--- config.mk ---
export PLATFORM = asap7
export DESIGN_NAME = heap_issue_ctrl_flat
export DESIGN_NICKNAME = d
export VERILOG_FILES = /design/src/rtl/heap_pkg.sv /design/src/rtl/heap_issue_ctrl_if.sv /design/src/rtl/heap_issue_ctrl.sv /design/src/flat_wrapper.sv
export SDC_FILE = /design/constraint.sdc
export NUM_CORES = 1
export LEC_CHECK = 0
export BUFFER_PORTS_ARGS = -buffer_cell BUFx4_ASAP7_75t_R
export CAP_MARGIN = 20
export CORE_MARGIN = 1.5
export CORE_UTILIZATION = 40
export CORNER = BC
export CTS_BUF_LIST = BUFx16f_ASAP7_75t_R
export CTS_CLUSTER_SIZE = 30
export DETAILED_ROUTE_END_ITERATION = 10
export MAX_ROUTING_LAYER = M5
export PLACE_DENSITY = 0.77
export SLEW_MARGIN = 10
export SYNTH_ARGS = -nofsm -noshare
export SYNTH_HDL_FRONTEND = slang
export SYNTH_SLANG_ARGS = --single-unit
--- constraint.sdc ---
# times in ps, capacitances in fF
create_clock -name clk -period 220 [get_ports clk]
set_clock_uncertainty 10 [all_clocks]
set_input_delay 11 -clock clk [delete_from_list [all_inputs] [get_ports clk]]
set_output_delay 11 -clock clk [all_outputs]
set_load 5 [all_outputs]
--- src/rtl/heap_pkg.sv ---
// Shared definitions for the pipelined max-heap: stage opcodes, issue FSM states,
// and sizing helpers derived from the number of heap levels.
package heap_pkg;

  localparam logic OP_INSERT = 1'b0;
  localparam logic OP_QUERY  = 1'b1;

  typedef enum logic [2:0] {
    S_IDLE,
    S_ISSUE,
    S_GAP,
    S_DRAIN,
    S_QRESP,
    S_CLR
  } state_t;

  function automatic int unsigned heap_cap(input int unsigned total_level);
    return (32'd1 << total_level) - 32'd1;
  endfunction

  // Long enough for an insert issued just before the query to settle through every level.
  function automatic int unsigned drain_cycles(input int unsigned total_level);
    return 2 * total_level + 1;
  endfunction

endpackage

--- src/rtl/heap_issue_ctrl_if.sv ---
// Request, query-response and stage-1 issue signals of the heap front end.
// slave is the controller side, master the requester/stage side.
interface heap_issue_ctrl_if #(
  parameter int CNT_SIZE    = 20,
  parameter int ADDR_SIZE   = 28,
  parameter int TOTAL_LEVEL = 6
);

  logic                   ins_valid;
  logic                   ins_ready;
  logic [CNT_SIZE-1:0]    ins_cnt;
  logic [ADDR_SIZE-1:0]   ins_addr;

  logic                   qry_valid;
  logic                   qry_ready;
  logic [CNT_SIZE-1:0]    root_cnt;
  logic [ADDR_SIZE-1:0]   root_addr;

  logic                   qry_rsp_valid;
  logic [CNT_SIZE-1:0]    qry_rsp_cnt;
  logic [ADDR_SIZE-1:0]   qry_rsp_addr;
  logic                   qry_rsp_empty;

  logic                   valid_o;
  logic                   opcode_o;
  logic [CNT_SIZE-1:0]    wcnt_o;
  logic [ADDR_SIZE-1:0]   waddr_o;
  logic [TOTAL_LEVEL-1:0] insert_path_o;
  logic [TOTAL_LEVEL-1:0] index_o;
  logic [TOTAL_LEVEL-1:0] heap_element_cnt_o;

  modport slave (
    input  ins_valid, ins_cnt, ins_addr, qry_valid, root_cnt, root_addr,
    output ins_ready, qry_ready,
    output qry_rsp_valid, qry_rsp_cnt, qry_rsp_addr, qry_rsp_empty,
    output valid_o, opcode_o, wcnt_o, waddr_o, insert_path_o, index_o, heap_element_cnt_o
  );

  modport master (
    output ins_valid, ins_cnt, ins_addr, qry_valid, root_cnt, root_addr,
    input  ins_ready, qry_ready,
    input  qry_rsp_valid, qry_rsp_cnt, qry_rsp_addr, qry_rsp_empty,
    input  valid_o, opcode_o, wcnt_o, waddr_o, insert_path_o, index_o, heap_element_cnt_o
  );

endinterface

--- src/rtl/heap_issue_ctrl.sv ---
// Heap front end: sequences inserts/queries into stage 1, tracks element count, serves root queries.
// Latency: insert accepted T -> valid_o in T+1; query accepted T -> response T+1+DRAIN_CYCLES+1 (T+2 when empty).
// Backpressure: ins_ready drops while issuing, draining, full or a query is pending; qry_ready only in IDLE/GAP.
module heap_issue_ctrl
  import heap_pkg::*;
#(
  parameter int CNT_SIZE    = 20,
  parameter int ADDR_SIZE   = 28,
  parameter int TOTAL_LEVEL = 6
) (
  input  logic                   clk,
  input  logic                   rst,
  input  logic                   clear,
  heap_issue_ctrl_if.slave       bus,
  output logic [TOTAL_LEVEL-1:0] heap_cnt,
  output logic                   full
);

  localparam int unsigned          DRAIN      = drain_cycles(TOTAL_LEVEL);
  localparam int                   DW         = $clog2(DRAIN + 1);
  localparam logic [TOTAL_LEVEL-1:0] CAP      = TOTAL_LEVEL'(heap_cap(TOTAL_LEVEL));
  localparam logic [DW-1:0]        DRAIN_LOAD = DW'(DRAIN);

  state_t         state_q, state_d;
  logic [DW-1:0]  drain_cnt;
  logic           ins_rdy, qry_rdy;
  logic           ins_acc, qry_acc;

  assign full          = (heap_cnt == CAP);
  assign bus.ins_ready = ins_rdy;
  assign bus.qry_ready = qry_rdy;
  assign bus.index_o   = '0;

  always_comb begin
    state_d = state_q;
    ins_rdy = 1'b0;
    qry_rdy = 1'b0;
    ins_acc = 1'b0;
    qry_acc = 1'b0;
    case (state_q)
      S_IDLE: begin
        // clear wins outright in IDLE, so neither request may handshake alongside it
        qry_rdy = !clear;
        ins_rdy = !full && !clear && !bus.qry_valid;
        if (clear) begin
          state_d = S_CLR;
        end else if (bus.qry_valid) begin
          qry_acc = 1'b1;
          state_d = (heap_cnt == '0) ? S_QRESP : S_DRAIN;
        end else if (bus.ins_valid && ins_rdy) begin
          ins_acc = 1'b1;
          state_d = S_ISSUE;
        end
      end
      S_ISSUE: state_d = S_GAP;
      S_GAP: begin
        qry_rdy = 1'b1;
        ins_rdy = !full && !clear && !bus.qry_valid;
        if (bus.qry_valid) begin
          qry_acc = 1'b1;
          state_d = S_DRAIN;
        end else if (bus.ins_valid && ins_rdy) begin
          ins_acc = 1'b1;
          state_d = S_ISSUE;
        end else begin
          state_d = S_IDLE;
        end
      end
      S_DRAIN: begin
        if (drain_cnt <= DW'(1)) state_d = S_QRESP;
      end
      S_QRESP: state_d = S_IDLE;
      S_CLR:   state_d = S_IDLE;
      default: state_d = S_IDLE;
    endcase
  end

  always_ff @(posedge clk) begin
    if (rst) begin
      state_q                <= S_IDLE;
      heap_cnt               <= '0;
      drain_cnt              <= '0;
      bus.valid_o            <= 1'b0;
      bus.opcode_o           <= OP_INSERT;
      bus.wcnt_o             <= '0;
      bus.waddr_o            <= '0;
      bus.insert_path_o      <= '0;
      bus.heap_element_cnt_o <= '0;
      bus.qry_rsp_valid      <= 1'b0;
      bus.qry_rsp_cnt        <= '0;
      bus.qry_rsp_addr       <= '0;
      bus.qry_rsp_empty      <= 1'b0;
    end else begin
      state_q      <= state_d;
      bus.valid_o  <= ins_acc;
      bus.opcode_o <= (state_d == S_DRAIN) ? OP_QUERY : OP_INSERT;

      if (ins_acc) begin
        bus.wcnt_o             <= bus.ins_cnt;
        bus.waddr_o            <= bus.ins_addr;
        bus.heap_element_cnt_o <= heap_cnt;
        bus.insert_path_o      <= heap_cnt + 1'b1;
        heap_cnt               <= heap_cnt + 1'b1;
      end else if (state_q == S_CLR) begin
        heap_cnt <= '0;
      end

      if (qry_acc && state_d == S_DRAIN) begin
        drain_cnt <= DRAIN_LOAD;
      end else if (state_q == S_DRAIN && drain_cnt != '0) begin
        drain_cnt <= drain_cnt - 1'b1;
      end

      bus.qry_rsp_valid <= (state_q == S_QRESP);
      if (state_q == S_QRESP) begin
        bus.qry_rsp_empty <= (heap_cnt == '0);
        bus.qry_rsp_cnt   <= (heap_cnt == '0) ? '0 : bus.root_cnt;
        bus.qry_rsp_addr  <= (heap_cnt == '0) ? '0 : bus.root_addr;
      end
    end
  end

endmodule

--- src/flat_wrapper.sv ---
// flat-port wrapper written by rule: the top's interface ports become plain ports
module heap_issue_ctrl_flat import heap_pkg::*;
#(
  parameter int CNT_SIZE    = 20,
  parameter int ADDR_SIZE   = 28,
  parameter int TOTAL_LEVEL = 6
)
  (clk, rst, clear, heap_cnt, full, bus_ins_valid, bus_ins_cnt, bus_ins_addr, bus_qry_valid, bus_root_cnt, bus_root_addr, bus_ins_ready, bus_qry_ready, bus_qry_rsp_valid, bus_qry_rsp_cnt, bus_qry_rsp_addr, bus_qry_rsp_empty, bus_valid_o, bus_opcode_o, bus_wcnt_o, bus_waddr_o, bus_insert_path_o, bus_index_o, bus_heap_element_cnt_o);
  heap_issue_ctrl_if #(.CNT_SIZE(CNT_SIZE), .ADDR_SIZE(ADDR_SIZE), .TOTAL_LEVEL(TOTAL_LEVEL)) bus_i ();
  input  logic clk;
  input  logic rst;
  input  logic clear;
  output logic [TOTAL_LEVEL-1:0] heap_cnt;
  output logic full;
  input wire logic [$bits(bus_i.ins_valid)-1:0] bus_ins_valid;
  input wire logic [$bits(bus_i.ins_cnt)-1:0] bus_ins_cnt;
  input wire logic [$bits(bus_i.ins_addr)-1:0] bus_ins_addr;
  input wire logic [$bits(bus_i.qry_valid)-1:0] bus_qry_valid;
  input wire logic [$bits(bus_i.root_cnt)-1:0] bus_root_cnt;
  input wire logic [$bits(bus_i.root_addr)-1:0] bus_root_addr;
  output wire logic [$bits(bus_i.ins_ready)-1:0] bus_ins_ready;
  output wire logic [$bits(bus_i.qry_ready)-1:0] bus_qry_ready;
  output wire logic [$bits(bus_i.qry_rsp_valid)-1:0] bus_qry_rsp_valid;
  output wire logic [$bits(bus_i.qry_rsp_cnt)-1:0] bus_qry_rsp_cnt;
  output wire logic [$bits(bus_i.qry_rsp_addr)-1:0] bus_qry_rsp_addr;
  output wire logic [$bits(bus_i.qry_rsp_empty)-1:0] bus_qry_rsp_empty;
  output wire logic [$bits(bus_i.valid_o)-1:0] bus_valid_o;
  output wire logic [$bits(bus_i.opcode_o)-1:0] bus_opcode_o;
  output wire logic [$bits(bus_i.wcnt_o)-1:0] bus_wcnt_o;
  output wire logic [$bits(bus_i.waddr_o)-1:0] bus_waddr_o;
  output wire logic [$bits(bus_i.insert_path_o)-1:0] bus_insert_path_o;
  output wire logic [$bits(bus_i.index_o)-1:0] bus_index_o;
  output wire logic [$bits(bus_i.heap_element_cnt_o)-1:0] bus_heap_element_cnt_o;
  assign bus_i.ins_valid = bus_ins_valid;
  assign bus_i.ins_cnt = bus_ins_cnt;
  assign bus_i.ins_addr = bus_ins_addr;
  assign bus_i.qry_valid = bus_qry_valid;
  assign bus_i.root_cnt = bus_root_cnt;
  assign bus_i.root_addr = bus_root_addr;
  assign bus_ins_ready = bus_i.ins_ready;
  assign bus_qry_ready = bus_i.qry_ready;
  assign bus_qry_rsp_valid = bus_i.qry_rsp_valid;
  assign bus_qry_rsp_cnt = bus_i.qry_rsp_cnt;
  assign bus_qry_rsp_addr = bus_i.qry_rsp_addr;
  assign bus_qry_rsp_empty = bus_i.qry_rsp_empty;
  assign bus_valid_o = bus_i.valid_o;
  assign bus_opcode_o = bus_i.opcode_o;
  assign bus_wcnt_o = bus_i.wcnt_o;
  assign bus_waddr_o = bus_i.waddr_o;
  assign bus_insert_path_o = bus_i.insert_path_o;
  assign bus_index_o = bus_i.index_o;
  assign bus_heap_element_cnt_o = bus_i.heap_element_cnt_o;
  heap_issue_ctrl #(.CNT_SIZE(CNT_SIZE), .ADDR_SIZE(ADDR_SIZE), .TOTAL_LEVEL(TOTAL_LEVEL)) u_core (.clk(clk), .rst(rst), .clear(clear), .bus(bus_i), .heap_cnt(heap_cnt), .full(full));
endmodule
Yosys cells after proc, flatten, opt, wreduce, memory -nomap -nowiden
Cells that the tools add are included.
Cells by class
  reduce and logical (&&, ||, !) cells: 15
  order comparisons: 1
  $add $sub $neg: 2
  multiplexer cells: 24
  equality and inequality tests: 7
Operator list (count)
  2-to-1 mux 28 bit: 1
  2-to-1 mux 20 bit: 1
  2-to-1 mux 3 bit: 6
  2-to-1 mux 6 bit: 2
  case mux 3 bit (4 select lines): 1
  == test 3 x 2 -> 1 bit (second input constant): 3
  2-to-1 mux 1 bit: 8
  2-to-1 mux 4 bit: 2
  adder 6 x 1 -> 6 bit (second input constant): 1
  == test 3 bit (second input constant): 2
  == test 6 bit (second input constant): 1
  logical NOT 6 bit: 1
  case mux 1 bit (2 select lines): 3
  logical AND 1 bit: 5
  <= comparator 4 x 1 -> 1 bit (second input constant): 1
  nonzero test 2 bit: 2
  nonzero test 4 bit: 1
  OR reduction 2 bit: 2
  subtractor 4 x 1 -> 4 bit (second input constant): 1
  == test 3 x 1 -> 1 bit (second input constant): 1
  logical NOT 1 bit: 3
  logical NOT 3 bit: 1
Word-level totals
  register bits: 125
  bits of input ports: 101

Longest topological paths before layout
  depth after elaboration: 12
  depth in mapped cells: 8
  gate-level depth less buffers: 5

Worst setup path after synthesis
No wires, ideal clock.
  kind: register -> register
  start: reg u_core.heap_cnt[3]
  end: reg, netlist name u_core.bus.insert_path_o[1]
  arrival: 183.8 ps
  setup slack: 11.2 ps
  path buffers: 1
  setup time: 15.1 ps
  required time: 194.9 ps
  stages on the path, launching flop included: 7
  path through: DFFHQNx1 OR5x1 OR2x6 NAND2x2 BUFx3 AND2x2 OA21x2
On the way
  cells in the longest elaborated chain, start to end: 9
Ends and longest elaborated chain
  start: declaration: RTL line heap_issue_ctrl.sv:15  | output logic [TOTAL_LEVEL-1:0] heap_cnt,
  start signal: assignment: RTL line heap_issue_ctrl.sv:103  | heap_cnt <= heap_cnt + 1'b1;
  == test 6 bit (*): RTL line heap_issue_ctrl.sv:29  | assign full = (heap_cnt == CAP);
  logical NOT 1 bit (*): RTL line heap_issue_ctrl.sv:44, heap_issue_ctrl.sv:58
  logical AND 1 bit (*) (2 in a row): RTL line heap_issue_ctrl.sv:44, heap_issue_ctrl.sv:58
  logical AND 1 bit (*): RTL line heap_issue_ctrl.sv:50, heap_issue_ctrl.sv:62
  2-to-1 mux 1 bit (*): RTL line heap_issue_ctrl.sv:50, heap_issue_ctrl.sv:62
  2-to-1 mux 1 bit (*): RTL line heap_issue_ctrl.sv:59  | if (bus.qry_valid) begin
  2-to-1 mux 1 bit: RTL line heap_issue_ctrl.sv:45  | if (clear) begin
  case mux 1 bit (2 select lines) (*): RTL line heap_issue_ctrl.sv:40  | case (state_q)
Mark *: on every way between the ends. The rest lies on a longest branch, timed or not.
A chain may end at the register's enable or synchronous reset.

Final worst setup path
  start: reg u_core.state_q[0]
  end: reg, netlist name u_core.bus.wcnt_o[5]
On the way
  cells in the longest elaborated chain, start to end: 2
  elaborated cells between the ends (all ways): 3
  classes of those cells: eq/ne (1); mux (1); reduce/logical (1)
Ends and longest elaborated chain
  start: declaration: RTL line heap_issue_ctrl.sv:24  | state_t state_q, state_d;
  start signal: assignment: RTL line heap_issue_ctrl.sv:94  | state_q <= state_d;
  == test 3 x 2 -> 1 bit or logical NOT 3 bit (tied branches): RTL line heap_issue_ctrl.sv:40
  case mux 1 bit (2 select lines) (*): RTL line heap_issue_ctrl.sv:40
Marks and branches as above.

==> metrics.cfg <==
[drt]
drt-total-wl_mm=2.453
first_iter_violations=178
drcViolationCount=0
vias=7579
wl_per_cell_microns=2.002
vias_per_cell=6.187
detail_route.first_pass.iterations=4
ant_nets=0

[timing]
worst_pin_slew_ps=174.7
fin_setup_tns_ps=-0.5413
fin_crit_sh=1.002
rsz0062_at_grt=no
hold_viol=1
hold_ws_ps=-0.2055
maxSlewHeadroom=0.4542
setup_viol=1
fmax_ghz=4.534
period_needed_ps=220.5
slew_violations=0
layout_setup_ws_ps=-0.5413

[logic_synthesis]
synth.distinct_cells=32
syn_avg_cell_area_sq_um=0.1184
async_reset_ff_frac=0
ys_seq_area_frac=0.4422
syn-cell-area_sq_um=82.44
synth_comb_area_leader=compound AO/OA/AOI/OAI gates
syn-instance-count=696
ys_ff_latch=125
yosysWarnings=1
synthAdderAreaFrac=0
synth_compound_area_frac=0.2354
synth-xor-area-share=0.005837
synth-simple-area-share=0.1661
synth_flop_cell=DFFHQNx1

[critical_path]
worst_path_largest_cell_delay_ps=45
cp-end-kind=register
r2r_setup_slack_ps=-0.5
start_kind=register
reg2reg_depth=5
cp_slowest_cell=DFFHQNx1
r2r-end=u_core.bus.wcnt_o[5]
crit_chain=AND2x2 -> AND3x2 -> BUFx6f -> AO21x1 -> OA211x2
worstPathRequired_ps=241
crit_type=reg2reg
timing.rr.start=u_core.state_q[0]
critPathMaxFanout=45
arrival_ps=242

[floorplan]
die_x_microns=17.36
core_sq_um=200.9
initial_utilization=0.4103
die_area_sq_um=301.2
die_y_microns=17.36
std_cell_rows=52
io_pins=228

[clocking]
cts_root_buf=BUFx16f
insertion_delay_ps=54
cts_tree=done
clock_path_buffers=2
cts_buffers=17
htree_levels=4
clkSlewWorstSetupHoldPaths_ps=9
clkSinkCount=125

[place]
hpwlAfterDp_mm=1.528
place_congestion=0.5982
pre_cts_ws_ps=13.40
port_buffers=221

[grt]
grt_max_degree=53
track_usage=0.1221
grt_pass1_wl_mm=3.629
grt_pass1_vias=7031
grt_remaining_overflow=0

[worst_hold_path]
hp-start=bus_ins_valid
min_to=u_core.state_q[0]
holdPathStages=5
hold_class=in2reg

[cells_and_area]
fillers=898
drive_gt1_frac=0.5558
syn2layout_area_growth_pct=56.01
final_cell_mix=220 x BUFx4, 189 x BUFx2, 171 x INVx1
final_nets=1209
final_common_cell=BUFx4
n_antenna_cell=0

[run_status]
violations=negative hold slack, negative setup slack
outcome=finished, violations left

[job]
drv_cap=0

[power]
p_leak_nw=91.78
ir_worst_vdd_mv=9.991
powerDensity_mw_per_mm2=22100

how the worst max path moves through the flow:
stage	startpoint	endpoint	slack [ps]
3_5_place_dp	u_core.heap_cnt[0]	u_core.bus.insert_path_o[3]	13
4_1_cts	u_core.heap_cnt[1]	bus_ins_ready	2
6_report	u_core.state_q[0]	u_core.bus.wcnt_o[5]	-0.5
3_3_place_gp	u_core.heap_cnt[0]	u_core.bus.insert_path_o[3]	15
5_1_grt	u_core.heap_cnt[2]	full	0.05
2_1_floorplan	u_core.heap_cnt[3]	u_core.bus.insert_path_o[1]	11
routing by layer:
layer / vias up / GRT usage / wire, microns
M7: - / - / 0
M6: 0 / - / 0
M5: 0 / 0.03173 / 107
M4: 111 / 0.05467 / 368
M3: 572 / 0.1694 / 1084
M2: 3881 / 0.2071 / 893
M1: 3015 / - / -
cell usage after synthesis, types with 2 or more instances:
cell type / n / area share
OR3x1: 51 / 0.054
AOI21x1: 3 / 0.0042
NAND2x1: 5 / 0.0053
AND2x2: 14 / 0.015
AO32x1: 2 / 0.0028
NOR2x1: 56 / 0.059
XNOR2x2: 2 / 0.0039
AO21x1: 54 / 0.057
OA21x2: 65 / 0.080
DFFHQNx1: 125 / 0.44
OAI21x1: 4 / 0.0057
NOR3x1: 2 / 0.0039
INVx1: 171 / 0.091
BUFx6f: 4 / 0.0071
AO221x1: 2 / 0.0035
AND4x1: 2 / 0.0025
AND3x1: 12 / 0.013
BUFx3: 8 / 0.0085
NAND3x1: 2 / 0.0039
BUFx2: 45 / 0.040
OA211x2: 56 / 0.079
cells by family after synthesis:
family                 after synthesis
buffers and inverters              230
flip-flops                         125
XOR/XNOR                             3
AND/OR/NAND/NOR                    150
AO/OA/AOI/OAI                      187
other                                1
registers in the layout (all words and copies together), names as in the netlist:
signal,count
u_core.bus.wcnt_o,20
u_core.bus.insert_path_o,6
u_core.bus.heap_element_cnt_o,6
u_core.bus.qry_rsp_cnt,20
u_core.state_q,3
u_core.bus.waddr_o,28
u_core.bus.qry_rsp_empty,1
u_core.drain_cnt,4
u_core.bus.valid_o,1
u_core.bus.qry_rsp_addr,28
u_core.bus.qry_rsp_valid,1
u_core.bus.opcode_o,1
u_core.heap_cnt,6
worst max-delay path, delay by kind of cell (launching register included):
kind | cells | cell delay [ps]
and+or+nand+nor | 2 | 51
AOI/OAI and AO/OA | 2 | 41
buffers and inverters | 1 | 23
DFF | 1 | 45
area by class of cell:
type,count,area (sq um),share of cell area
timing repair buffer,444,39.96,0.3107
sequential,125,36.45,0.2834
multi-input combinational,342,33.77,0.2626
inverter,172,7.538,0.05861
clock buffer,21,6.736,0.05238
tap,104,3.033,0.02358
clock inverter,11,0.8602,0.006689
tie,6,0.2624,0.002041
metrics by stage:
step	area (sq um)	util	std cells	total power [mW]
floorplan	82.65	-	701	1.278
global placement	106.5	0.5301	996	1.430
detailed placement	106.5	0.5301	996	1.431
CTS	126.1	0.6274	1192	2.829
global route	128.6	0.6401	1225	2.899
finish	128.6	0.6401	1225	2.842
report_power, final:
| part | internal [mW] | switching, mW | total, mW |
|---|---|---|---|
| clock network | 0.898 | 0.451 | 1.35 |
| registers | 0.924 | 0.0174 | 0.942 |
| logic | 0.289 | 0.263 | 0.552 |
| total | 2.11 | 0.731 | 2.84 |
repair_timing:
| item | CTS | global route |
|---|---|---|
| setup endpoints to repair | 0 | 36 |
| resized for setup | 0 | 2 |
| setup buffers | 0 | 6 |
| hold buffers | 164 | 25 |
| hold endpoints to repair | 100 | 25 |
(Power assumes the default switching activity.)
